## config.mk

```make
export PLATFORM = asap7
export DESIGN_NAME = dec_4x16_selftest_ctrl
export DESIGN_NICKNAME = d
export VERILOG_FILES = /design/src/rtl/dec_4x16_selftest_ctrl.sv
export SDC_FILE = /design/constraint.sdc
export NUM_CORES = 1
export LEC_CHECK = 0
export ABC_AREA = 1
export BUFFER_PORTS_ARGS = -buffer_cell BUFx4_ASAP7_75t_R
export CAP_MARGIN = 0
export CORE_UTILIZATION = 45
export CORNER = TC
export CTS_CLUSTER_DIAMETER = 20
export DETAILED_ROUTE_END_ITERATION = 12
export PLACE_DENSITY = 0.67
export SLEW_MARGIN = 10
export SYNTH_ARGS = -nofsm -noshare
export SYNTH_HDL_FRONTEND = slang
export SYNTH_SLANG_ARGS = --single-unit
```

## constraint.sdc

```tcl
# times in ps, capacitances in fF
create_clock -name clk -period 930 [get_ports clk]
set_input_delay 93 -clock clk [delete_from_list [all_inputs] [get_ports clk]]
set_output_delay 93 -clock clk [all_outputs]
set_load 2 [all_outputs]
```

## src/rtl/dec_4x16_selftest_ctrl.sv

```systemverilog
// Built-in self-test sequencer for a 4x16 decoder made of two 3x8 decoders.
// Sweeps select codes 0..15, holds each for SETTLE_CYCLES cycles, then checks
// that the decoder output is exactly one-hot at the selected position.
// Records a per-code fault map, a fault count and the first failing code/pattern.
module dec_4x16_selftest_ctrl #(
    parameter int SETTLE_CYCLES = 2
) (
    input  logic        clk,
    input  logic        rst_n,
    input  logic        start,
    input  logic        abort,
    input  logic [15:0] D_in,
    output logic        X,
    output logic        Y,
    output logic        Z,
    output logic        W,
    output logic        busy,
    output logic        done,
    output logic        pass,
    output logic [15:0] fault_map,
    output logic [4:0]  fault_count,
    output logic [3:0]  first_code,
    output logic [15:0] first_pattern
);

    typedef enum logic [1:0] {
        IDLE  = 2'd0,
        APPLY = 2'd1,
        CHECK = 2'd2,
        DONE  = 2'd3
    } state_t;

    localparam logic [3:0] SETTLE_LAST = 4'(SETTLE_CYCLES - 1);
    localparam logic [15:0] ONE_HOT_BASE = 16'h0001;

    state_t      state;
    state_t      next_state;
    logic [3:0]  code;
    logic [3:0]  settle_cnt;
    logic [3:0]  sel;
    logic [15:0] expected;
    logic        mismatch;
    logic        settle_done;
    logic        start_sweep;

    // Expected decoder response for the current code and the settle/start qualifiers
    always_comb begin
        expected    = ONE_HOT_BASE << code;
        mismatch    = (D_in != expected);
        settle_done = (settle_cnt == SETTLE_LAST);
        start_sweep = start && !abort && ((state == IDLE) || (state == DONE));
    end

    // State register; abort and reset both land in IDLE
    always_ff @(posedge clk or negedge rst_n) begin
        if (!rst_n) begin
            state <= IDLE;
        end else begin
            state <= next_state;
        end
    end

    // Next-state logic and state-decoded outputs; abort overrides everything
    always_comb begin
        next_state = state;
        busy       = 1'b0;
        done       = 1'b0;
        pass       = 1'b0;
        sel        = 4'd0;
        if (abort) begin
            next_state = IDLE;
        end else begin
            case (state)
                IDLE:    if (start) next_state = APPLY;
                APPLY:   if (settle_done) next_state = CHECK;
                CHECK:   next_state = (code == 4'd15) ? DONE : APPLY;
                DONE:    if (start) next_state = APPLY;
                default: next_state = IDLE;
            endcase
        end
        case (state)
            APPLY: begin
                busy = 1'b1;
                sel  = code;
            end
            CHECK: begin
                busy = 1'b1;
                sel  = code;
            end
            DONE: begin
                done = 1'b1;
                pass = (fault_count == 5'd0);
                sel  = code;
            end
            default: begin
                sel = 4'd0;
            end
        endcase
        {X, Y, Z, W} = sel;
    end

    // Sweep datapath: code/settle counters and fault bookkeeping
    always_ff @(posedge clk or negedge rst_n) begin
        if (!rst_n) begin
            code          <= 4'd0;
            settle_cnt    <= 4'd0;
            fault_map     <= 16'h0000;
            fault_count   <= 5'd0;
            first_code    <= 4'd0;
            first_pattern <= 16'h0000;
        end else if (abort) begin
            code       <= 4'd0;
            settle_cnt <= 4'd0;
        end else if (start_sweep) begin
            code          <= 4'd0;
            settle_cnt    <= 4'd0;
            fault_map     <= 16'h0000;
            fault_count   <= 5'd0;
            first_code    <= 4'd0;
            first_pattern <= 16'h0000;
        end else if (state == APPLY) begin
            settle_cnt <= settle_cnt + 4'd1;
        end else if (state == CHECK) begin
            if (mismatch) begin
                fault_map[code] <= 1'b1;
                fault_count     <= fault_count + 5'd1;
                if (fault_count == 5'd0) begin
                    first_code    <= code;
                    first_pattern <= D_in;
                end
            end
            if (code != 4'd15) begin
                code       <= code + 4'd1;
                settle_cnt <= 4'd0;
            end
        end
    end

endmodule

```

; ---- Word-level counts from Yosys, hierarchy flattened
; Index checks and enable logic that the tools add are counted.
[word_totals]
word_cells = 87
in_bits = 20
out_inout_bits = 48
ff_bits = 51
[classes]
magnitude_cmp = 2
bitwise = 2
n_shift = 1
eq_ne = 11
n_reduce_logical = 22
n_addsub = 3
n_mux = 39
[op_table]
columns = op, n
row1 = 16-bit two-way mux, 9
row2 = 4-bit two-way mux, 16
row3 = 5-bit two-way mux, 4
row4 = 16-bit inequality test, 1
row5 = 16-bit bitwise OR, 1
row6 = "1-bit by 4-bit << shifter with 16-bit output, first input constant", 1
row7 = "4-bit by 1-bit adder with 4-bit output, second input constant", 2
row8 = 2-bit two-way mux, 4
row9 = 4-bit nonzero test, 2
row10 = "3-bit inequality test, second input constant", 2
row11 = 2-bit one-hot mux with 3 select lines, 1
row12 = 2-bit nonzero test, 3
row13 = 3-bit nonzero test, 2
row14 = "5-bit by 1-bit adder with 5-bit output, second input constant", 1
row15 = 5-bit zero test, 1
row16 = "4-bit by 5-bit less-than comparator with 1-bit output, second input constant", 1
row17 = 5-bit AND reduction, 1
row18 = 1-bit demux with 4-bit select, 1
row19 = "2-bit == test, second input constant", 2
row20 = "4-bit by 1-bit == test with 1-bit output, second input constant", 1
row21 = "4-bit == test, second input constant", 1
row22 = "4-bit by 1-bit >= comparator with 1-bit output, second input constant", 1
row23 = 1-bit two-way mux, 4
row24 = "4-bit inequality test, second input constant", 1
row25 = 13 further kinds, 17

; ---- Longest topological paths before layout
; Gate-level depths: netlist of run 1.
[depth]
word_depth = 9
ltp_mapped = 13
depth_no_buf = 11

; ---- Worst setup path after synthesis of run 1
; Ideal clock, no wire load.
[synth_timing]
kind = flip-flop to flip-flop
start = register state[0]
end = register fault_count[0]
path_stages_with_launch = 12
path_buffers = 2
setup_ps = 22.9
slack_ps = 585.8
arrival_time_ps = 321.4
period_less_slack_ps = 344.2
cell_sequence = DFFASRHQNx1 -> INVx3 -> AOI21x1 -> AND2x2 -> BUFx6f -> NOR3x1 -> NAND3x2 -> NOR2x1 -> AOI21x1 -> BUFx12f -> NAND2x2 -> NAND2x2
[synth_via]
elab_chain_cells = 5
[synth_rtl]
columns = element, line
row1 = start: declaration, 36  ; state_t state;
row2 = start signal: assignment, 59  ; state <= next_state;
row3 = 2-bit == test / 2-bit zero test (equally long branches), 51  ; start_sweep = start && !abort && ((state == IDLE) || (state == DONE));
row4 = 1-bit logical OR, 51
row5 = 1-bit logical AND, 51
row6 = 2-bit inequality test (no source line) / 2-bit nonzero test (equally long branches), n/a
row7 = 4-bit AND reduction (no source line), n/a
row8 = end signal: assignment, 126  ; fault_count <= fault_count + 5'd1;
row9 = end: declaration, 21  ; output logic [4:0] fault_count,
; Parallel ways exist; a longest one is shown, timed or not.
; A chain may end at the register's enable or synchronous reset.

; ---- Worst setup path after layout of run 1
[layout_timing]
start = register state[0]
end = register first_pattern[12]
[layout_via]
elab_chain_cells = 5
[layout_rtl]
columns = element, line
row1 = 2-bit == test / 2-bit zero test (equally long branches), 51
row2 = 1-bit logical OR, 51
row3 = 1-bit logical AND, 51
row4 = 2-bit inequality test (no source line) / 2-bit nonzero test (equally long branches), n/a
row5 = 5-bit AND reduction (no source line), n/a
row6 = end signal: assignment, 129  ; first_pattern <= D_in;
row7 = end: declaration, 23  ; output logic [15:0] first_pattern
; Parallel ways exist; a longest one is shown, timed or not.

==> results of run 1 <==
-- metal layers --
| layer | share of wire, % | wire length [um] | global-route usage (%) |
|---|---|---|---|
| M6 | 0 | 0 | 0 |
| M4 | 7.1 | 75 | 2.30 |
| M5 | 2.8 | 30 | 2.11 |
| M7 | 0 | 0 | 0 |
| M2 | 42 | 450 | 18.0 |
| M3 | 48 | 505 | 15.0 |
-- worst min path at each step --
stage                startpoint          endpoint  slack [ps]  cells past startpoint
3_3_place_gp   first_pattern[7]  first_pattern[7]          67                      3
5_1_grt                   rst_n  first_pattern[3]          53                      1
3_5_place_dp      first_code[0]     first_code[0]          66                      3
6_report                  rst_n  first_pattern[3]          50                      1
4_1_cts                   rst_n      fault_map[9]          54                      1
2_1_floorplan     settle_cnt[3]     settle_cnt[3]          71                      2
-- placed cells by master, fill, tap and decap left out, types with 2 or more instances in the layout --
master / count
AND2x2: 21
AND3x1: 10
AO21x1: 19
AOI21x1: 10
BUFx3: 3
BUFx4: 72
DFFASRHQNx1: 51
INVx1: 64
INVx2: 2
INVx3: 5
INVx4: 2
NAND2x1: 60
NAND2x2: 46
NAND3x1: 6
NOR2x1: 36
NOR2x2: 4
NOR3x1: 3
OA21x2: 17
OAI21x1: 47
OR4x1: 2
TIEHIx1: 51
XNOR2x2: 2
XOR2x2: 6
-- sequential cells by signal (all words and copies together), names as in the netlist --
signal,cells
code,4
state,2
fault_map,16
fault_count,5
first_pattern,16
first_code,4
settle_cnt,4
-- metrics by stage --
stage          setup slack [ps]  instance area, um2  std cells  hold slack (ps)  utilization [%]
3_3_place_gp                265                66.6        619             66.7             53.5
3_5_place_dp                258                66.6        619             66.4             53.5
5_1_grt                     262                67.5        628             53.0             54.3
6_report                    295                67.5        628             50.3             54.3
4_1_cts                     272                67.3        627             53.7             54.1
2_1_floorplan               586                59.4        488             70.8                -
-- where the power goes --
group / switching [mW] / internal (mW)
Clock: 0.0218 / 0.0112
Sequential: 0.00664 / 0.0690
Combinational: 0.0667 / 0.0514
-- cell families (layout without fill, tap and decap cells) --
group	after synthesis	count (layout)	synth area share [%]
AND/OR/NAND/NOR	190	190	35.7
buffers and inverters	92	150	9.86
AO/OA/AOI/OAI	95	95	18.0
flip-flops	51	51	33.8
XOR/XNOR	9	9	2.55
other	1	51	0.0765
-- area by class of cell --
cell class              count  area [um2]
well taps                  82        2.39
repair buffers             71        7.30
clock inverters             3       0.233
flip-flops and latches     51        19.3
inverters                  71        3.32
tie cells                  51        2.23
clock buffers               5       0.510
multi-input cells         294        32.2
fillers                   699        56.8
==> results.py, run 1 <==
metrics = {
    "routing": {
        "drc_violation_count_after_routing": 0,
        "detail_route.wl_per_cell_um": 1.69,
        "drt-initial-drc-count": 36,
        "wl_um": 1060,
        "ant_nets": 0,
        "dr_total_vias": 3744,
        "drt_pre_antenna_iters": 3,
        "drt-vias-per-instance": 5.96,
    },
    "setup_path": {
        "path_buf_inv": 3,
        "worst_path_max_delay_cell": "AO21x1",
        "endpoint_kind": "flop",
        "worst_r2r_path_depth": 9,
        "cp_cell_sequence": "INVx3 -> AOI21x1 -> AND2x2 -> INVx1 -> AO21x1 -> AOI21x1 -> BUFx10 -> NAND2x1 -> NAND2x1",
        "r2r_end": "first_pattern[12]",
        "crit_path_max_incr_delay_ps": 124,
        "timing.critical_path.arrival_ps": 676,
        "r2r_setup_slack_ps": 295,
        "critPathKind": "flop to flop",
        "setup.worst_path.start": "state[0]",
        "crit_required_ps": 971,
        "worst-path-max-fanout": 26,
        "crit_end": "first_pattern[12]",
        "family_with_the_most_delay_on_the_worst_path": "compound AO/OA/AOI/OAI gates",
        "crit-reg2reg-launch": "state[0]",
        "critPathLaunchType": "flop",
        "critical_path_cell_count": 9,
    },
    "timing": {
        "timing.slew.headroom_pct": 20.8,
        "finalSetupViolations": 0,
        "timing_hold_violations_final": 0,
        "unrepaired_setup_endpoints_after_global_routing": "no",
        "shortest_clock_period_the_worst_path_allows_after_layout_ps": 635,
        "worstMarginPinSlew_ps": 253,
        "clock_tree_skew_after_final_layout_ps": 3.99,
        "setup-tns-final_ps": 0,
        "fin_crit_sh_pct": 68.3,
        "timing.fmax_ghz": 1.57,
        "drv_slew": 0,
    },
    "floorplanning": {
        "chipHeight_um": 13.3,
        "die_width_um": 13.3,
        "start_util_pct": 46.0,
        "fp.coreArea_um2": 124,
        "design.die.area_um2": 176,
        "num_io_pins": 68,
        "std_cell_rows": 41,
    },
    "synth": {
        "yosysSeqAreaShare_pct": 33.8,
        "post-synth-top-area-cell": "DFFASRHQNx1",
        "ys_types": 32,
        "synth-seq-cells": 51,
        "post-synth-top-count-cell": "INVx1",
        "postSynthAreaPerCell_um2": 0.131,
        "mappedNetlistArea_um2": 57.2,
        "synth_area_leaders": "DFFASRHQNx1 34%, NAND2x2 12%, OAI21x1 9.6%, NAND2x1 9.2%, NOR2x1 5.5%",
        "synthTopCellsByCount": "64 x INVx1, 60 x NAND2x1, 51 x DFFASRHQNx1",
        "number_of_warnings_reported_in_the_yosys_synthesis_log": 1,
        "synth_flop_cell": "DFFASRHQNx1",
        "synthCells": 438,
        "async_reset_ff_share_pct": 100,
        "fraction_of_post_synthesis_cell_area_in_the_top_cell_type_by_area_pct": 33.8,
    },
    "global_route": {
        "grt_remaining_overflow": 0,
        "grt_first_pass_wirelength_um": 1740,
        "grt_start_max_net_pins": 52,
        "first_global_vias": 3594,
        "groute.usage.overall_pct": 7.64,
    },
    "clock_tree": {
        "path_clk_slew_ps": 29,
        "cts.htree.levels": 2,
        "post_cts.repair.setup_buffers": 0,
        "cts.repair.resized": 0,
        "hold_buffers": 0,
        "clk_latency_ps": 60,
        "clock_path_buffers": 2,
        "clockRootBuffer": "BUFx4",
        "cts_tree": "built",
        "cts-buffers-inserted": 5,
        "clkSinkCount": 51,
    },
    "hold_path": {
        "holdCritPathClass": "primary input to async pin",
    },
    "power_and_ir_drop": {
        "peakVddDrop_mv": 2.09,
        "power_density_nw_per_um2": 3360,
        "total_power_mw": 0.227,
        "power.leakage_nw": 53.6,
    },
    "placement": {
        "place.port_buffers": 67,
        "gp_congestion": 0.556,
        "dp_hpwl_um": 833,
    },
    "cells_and_area": {
        "finish.net_count": 565,
        "drive_above_1_share_pct": 33.7,
        "antenna-diode-count": 0,
        "flow.area_growth_from_synthesis_pct": 18.0,
    },
    "run": {
        "max-cap-violations": 0,
    },
    "run_status": {
        "status": "finished, final reports clean",
    },
}
(Power assumes the default switching activity.)
==> run 2, diff against run 1 <==
--- a/config.mk
+++ b/config.mk
@@ -12,7 +12,7 @@
 export CORNER = TC
 export CTS_CLUSTER_DIAMETER = 20
 export DETAILED_ROUTE_END_ITERATION = 12
-export PLACE_DENSITY = 0.67
+export PLACE_DENSITY = 0.69
 export SLEW_MARGIN = 10
 export SYNTH_ARGS = -nofsm -noshare
 export SYNTH_HDL_FRONTEND = slang
==> constraint.sdc (replaced) <==
# times in ps, capacitances in fF
create_clock -name clk -period 540 [get_ports clk]
set_input_delay 54 -clock clk [delete_from_list [all_inputs] [get_ports clk]]
set_output_delay 54 -clock clk [all_outputs]
set_load 2 [all_outputs]
==> results.py, run 2 (synthesized netlist as in run 1, its figures left out) <==
metrics = {
    "global_route": {
        "top_usage_layer": "M2",
        "global_route.usage.m3_pct": 16.3,
        "grt_first_pass_wirelength_um": 1890,
        "groute.usage.overall_pct": 8.35,
        "grt_remaining_overflow": 0,
        "grt_use_m4_pct": 2.33,
        "grt.m2_usage_pct": 20.1,
        "first_global_vias": 3725,
        "grt_start_max_net_pins": 52,
    },
    "setup_path": {
        "worst-path-max-fanout": 20,
        "crit_required_ps": 583,
        "timing.critical_path.arrival_ps": 459,
        "crit_path_max_incr_delay_ps": 90,
        "cp_cell_sequence": "INVx3 -> AOI21x1 -> AND2x2 -> BUFx3 -> AOI21x1 -> AO21x1 -> AOI21x1 -> BUFx3 -> NAND2x1 -> NAND2x1",
        "endpoint_kind": "flop",
        "critical_path.most_common_cell": "AOI21x1",
        "critPathLaunchType": "flop",
        "critPathKind": "flop to flop",
        "worst_path_max_delay_cell": "DFFASRHQNx1",
    },
    "floorplanning": {
        "num_io_pins": 68,
        "die_width_um": 13.3,
        "start_util_pct": 46.0,
        "chipHeight_um": 13.3,
        "std_cell_rows": 41,
        "fp.coreArea_um2": 124,
        "design.die.area_um2": 176,
    },
    "cells_and_area": {
        "antenna-diode-count": 0,
        "final_common_cell": "BUFx4",
        "finish.net_count": 569,
        "flow.area_growth_from_synthesis_pct": 18.9,
        "mostFrequentLayoutCells": "72 x BUFx4, 64 x INVx1, 60 x NAND2x1",
        "drive_above_1_share_pct": 34.2,
        "finished_core_util_pct": 54.7,
        "largest_registers": "fault_map: 16 flops, first_pattern: 16 flops, fault_count: 5 flops",
    },
    "timing": {
        "setup-tns-final_ps": 0,
        "finalSetupViolations": 0,
        "drv_slew": 0,
        "timing.slew.headroom_pct": 59.8,
        "worstMarginPinSlew_ps": 129,
        "unrepaired_setup_endpoints_after_global_routing": "no",
        "fin_crit_sh_pct": 77.2,
        "timing_hold_violations_final": 0,
        "timing.fmax_ghz": 2.40,
        "shortest_clock_period_the_worst_path_allows_after_layout_ps": 417,
        "clock_tree_skew_after_final_layout_ps": 4.16,
    },
    "power_and_ir_drop": {
        "peakVddDrop_mv": 3.58,
        "total_power_mw": 0.403,
        "power_density_nw_per_um2": 5930,
        "power.leakage_nw": 54.4,
    },
    "hold_path": {
        "holdCritPathClass": "primary input to async pin",
    },
    "placement": {
        "place.port_buffers": 67,
        "gp_congestion": 0.568,
        "dp_hpwl_um": 886,
    },
    "routing": {
        "wl_um": 1170,
        "ant_nets": 0,
        "drt-initial-drc-count": 70,
        "dr_total_vias": 3956,
        "drt_pre_antenna_iters": 4,
        "detail_route.wl_per_cell_um": 1.85,
        "drc_violation_count_after_routing": 0,
        "drt-vias-per-instance": 6.26,
    },
    "clock_tree": {
        "cts_tree": "built",
        "hold_buffers": 0,
        "clock_path_buffers": 2,
        "clockRootBuffer": "BUFx4",
        "clk_latency_ps": 60,
        "path_clk_slew_ps": 30,
        "clkSinkCount": 51,
        "cts-buffers-inserted": 5,
        "cts.htree.levels": 2,
        "post_cts.repair.setup_buffers": 0,
        "cts.repair.resized": 0,
    },
    "run_status": {
        "status": "finished, final reports clean",
    },
    "run": {
        "max-cap-violations": 0,
    },
}
## run 2: cell count changes in the layout (fill, tap and decap cells not counted), sizes merged
cell and change:
BUF +6, INV -2
## run 2: report_power, final
part	internal [mW]	switching [mW]
Combinational	0.0883	0.116
Clock	0.0302	0.0382
Sequential	0.119	0.0119
## run 2: metal layers
| metal | wire (um) | up-vias |
|---|---|---|
| M7 | 0 | - |
| M6 | 0 | 0 |
| M5 | 33 | 0 |
| M4 | 106 | 36 |
| M3 | 567 | 209 |
| M2 | 461 | 2199 |
| M1 | - | 1512 |
## run 2: worst paths after layout
| path | from | endpoint | slack (ps) | depth (start not counted) |
|---|---|---|---|---|
| setup / recovery | state[0] | first_code[2] | 123 | 10 |
| hold / removal | rst_n | first_pattern[7] | 12 | 1 |
| setup reg to reg | state[0] | first_code[2] | 123 | 10 |
| hold reg to reg | first_pattern[3] | first_pattern[3] | 65 | 3 |
| max in group asynchronous | rst_n | settle_cnt[1] | 492 | 1 |
| min in group clk | abort | code[3] | 33 | 3 |
## run 2: per-stage QoR
step                      setup WS [ps]  cells  cell area [um2]  hold WS, ps
final                               123    632             68.0         12.1
after global routing                107    632             68.0         14.2
after CTS                           131    632             68.0         15.3
after detailed placement            133    624             67.1         67.0
after global placement              136    624             67.1         66.4
after floorplan                     196    488             59.4         32.8
## run 2: final cells by class
class / count / area (um2)
fill: 679 / 56.3
sequential: 51 / 19.3
tie: 51 / 2.23
timing repair buffer: 75 / 7.60
tap: 82 / 2.39
multi-input combinational: 294 / 32.2
inverter: 71 / 3.32
clock buffer: 7 / 0.860
clock inverter: 1 / 0.0875
## run 2: worst max-delay path, delay by kind of cell, from the launching register on
family	cells	cell delay [ps]
buffers and inverters	3	116
AOI/OAI and AO/OA	4	94
DFF	1	90
and+or+nand+nor	3	82
==> run 3, diff against run 2 <==
--- a/config.mk
+++ b/config.mk
@@ -12,7 +12,7 @@
 export CORNER = TC
 export CTS_CLUSTER_DIAMETER = 20
 export DETAILED_ROUTE_END_ITERATION = 12
-export PLACE_DENSITY = 0.69
+export PLACE_DENSITY = 0.67
 export SLEW_MARGIN = 10
 export SYNTH_ARGS = -nofsm -noshare
 export SYNTH_HDL_FRONTEND = slang
==> constraint.sdc (replaced) <==
# times in ps, capacitances in fF
create_clock -name clk -period 410 [get_ports clk]
set_input_delay 41 -clock clk [delete_from_list [all_inputs] [get_ports clk]]
set_output_delay 41 -clock clk [all_outputs]
set_load 2 [all_outputs]
==> results.py, run 3 (synthesized netlist as in run 1, its figures left out) <==
metrics = {
    "setup_path": {
        "cp_cell_sequence": "INVx5 -> NAND2x1 -> NOR2x1 -> XOR2x2 -> AOI21x1 -> NAND2x1 -> INVx1 -> AOI21x1 -> BUFx6f -> NAND2x2 -> NAND2x2",
        "crit_required_ps": 453,
        "critPathLaunchType": "flop",
        "path_buf_inv": 3,
        "endpoint_kind": "flop",
        "worst-path-max-fanout": 21,
        "critPathKind": "flop to flop",
        "family_with_the_most_delay_on_the_worst_path": "simple AND/OR/NAND/NOR gates",
        "timing.critical_path.arrival_ps": 429,
        "worst_path_max_delay_cell": "DFFASRHQNx1",
        "crit_path_max_incr_delay_ps": 98,
    },
    "clock_tree": {
        "clock_path_buffers": 2,
        "post_cts.repair.setup_buffers": 0,
        "clkSinkCount": 51,
        "hold_buffers": 0,
        "cts.htree.levels": 2,
        "cts.repair.resized": 0,
        "path_clk_slew_ps": 30,
        "cts-buffers-inserted": 5,
        "clk_latency_ps": 60,
        "cts_tree": "built",
        "clockRootBuffer": "BUFx4",
    },
    "cells_and_area": {
        "antenna-diode-count": 0,
        "fillCellCount": 690,
        "final-instance-count-excl-fill": 638,
        "final_common_cell": "BUFx4",
        "final_cell_area_um2": 68.6,
        "layout.area.seq_um2": 19.3,
        "flow.area_growth_from_synthesis_pct": 20.0,
        "finished_core_util_pct": 55.2,
        "finish.net_count": 575,
        "largest_registers": "fault_map: 16 flops, first_pattern: 16 flops, fault_count: 5 flops",
        "multi_input_comb_area_um2": 32.2,
        "drive_above_1_share_pct": 34.9,
        "mostFrequentLayoutCells": "72 x BUFx4, 64 x INVx1, 60 x NAND2x1",
    },
    "placement": {
        "dp_hpwl_um": 878,
        "place.port_buffers": 67,
        "cells_after_dpl": 630,
        "gp_congestion": 0.562,
        "placed_area_um2": 67.8,
        "dp_slack_ps": 28.7,
    },
    "power_and_ir_drop": {
        "total_power_mw": 0.528,
        "power_density_nw_per_um2": 7690,
        "peakVddDrop_mv": 4.65,
        "power.leakage_nw": 56.0,
    },
    "global_route": {
        "grt_first_pass_wirelength_um": 1830,
        "first_global_vias": 3740,
        "grt_start_max_net_pins": 52,
        "groute.usage.overall_pct": 7.99,
        "grt_remaining_overflow": 0,
    },
    "timing": {
        "drv_slew": 0,
        "timing.slew.headroom_pct": 59.5,
        "setup-tns-final_ps": 0,
        "finalHoldWorstSlack_ps": -3.90,
        "worst_path_setup_slack_after_routing_ps": 24.3,
        "timing_hold_violations_final": 3,
        "fin_crit_sh_pct": 94.1,
        "clock_tree_skew_after_final_layout_ps": 4.51,
        "worstMarginPinSlew_ps": 130,
        "finalSetupViolations": 0,
        "unrepaired_setup_endpoints_after_global_routing": "no",
        "shortest_clock_period_the_worst_path_allows_after_layout_ps": 386,
        "timing.fmax_ghz": 2.59,
    },
    "floorplanning": {
        "std_cell_rows": 41,
        "chipHeight_um": 13.3,
        "fp.coreArea_um2": 124,
        "design.die.area_um2": 176,
        "num_io_pins": 68,
        "start_util_pct": 46.0,
        "die_width_um": 13.3,
    },
    "routing": {
        "wl_um": 1120,
        "dr_total_vias": 3870,
        "drt-vias-per-instance": 6.07,
        "drt_pre_antenna_iters": 4,
        "ant_nets": 0,
        "detail_route.wl_per_cell_um": 1.75,
        "drt-initial-drc-count": 50,
        "drc_violation_count_after_routing": 0,
    },
    "run_status": {
        "status": "finished with violations",
        "failing_checks": "hold timing",
    },
    "hold_path": {
        "holdCritPathClass": "primary input to async pin",
    },
    "run": {
        "max-cap-violations": 0,
    },
}
run 3: cell count changes in the layout (fill, tap and decap cells not counted), sizes merged:
| cell | change |
|---|---|
| BUF | +5 |
| INV | +1 |
run 3: report_power, final:
part | internal [mW] | switching [mW] | total, mW
Clock | 0.0348 | 0.0500 | 0.0848
Combinational | 0.119 | 0.153 | 0.272
Sequential | 0.157 | 0.0146 | 0.171
run 3: routing by layer:
metal  global-route usage, %  vias up  share of wire, %  wire [um]
M2                      18.8     2139                40        445
M7                         0        -                 0          0
M3                      16.2      179                50        554
M1                         -     1522                 -          -
M6                         0        0                 0          0
M5                      1.86        0               2.2         25
M4                      2.17       30               8.1         90
run 3: area by class of cell:
cell class,count,share of cell area [%]
clock inverters,2,0.255
inverters,71,4.84
tie cells,51,3.25
clock buffers,6,1.04
repair buffers,81,12.1
well taps,82,3.48
multi-input cells,294,46.9
flip-flops and latches,51,28.2
run 3: final timing paths:
check                      cells after the start        startpoint          endpoint  slack (ps)
setup / recovery                              11           code[3]    fault_count[4]          24
hold / removal                                 1             rst_n  first_pattern[3]          -4
setup reg to reg                              11           code[3]    fault_count[4]          24
hold reg to reg                                3  first_pattern[9]  first_pattern[9]          65
max in group asynchronous                      1             rst_n     settle_cnt[0]         375
min in group clk                               3             abort           code[3]          20
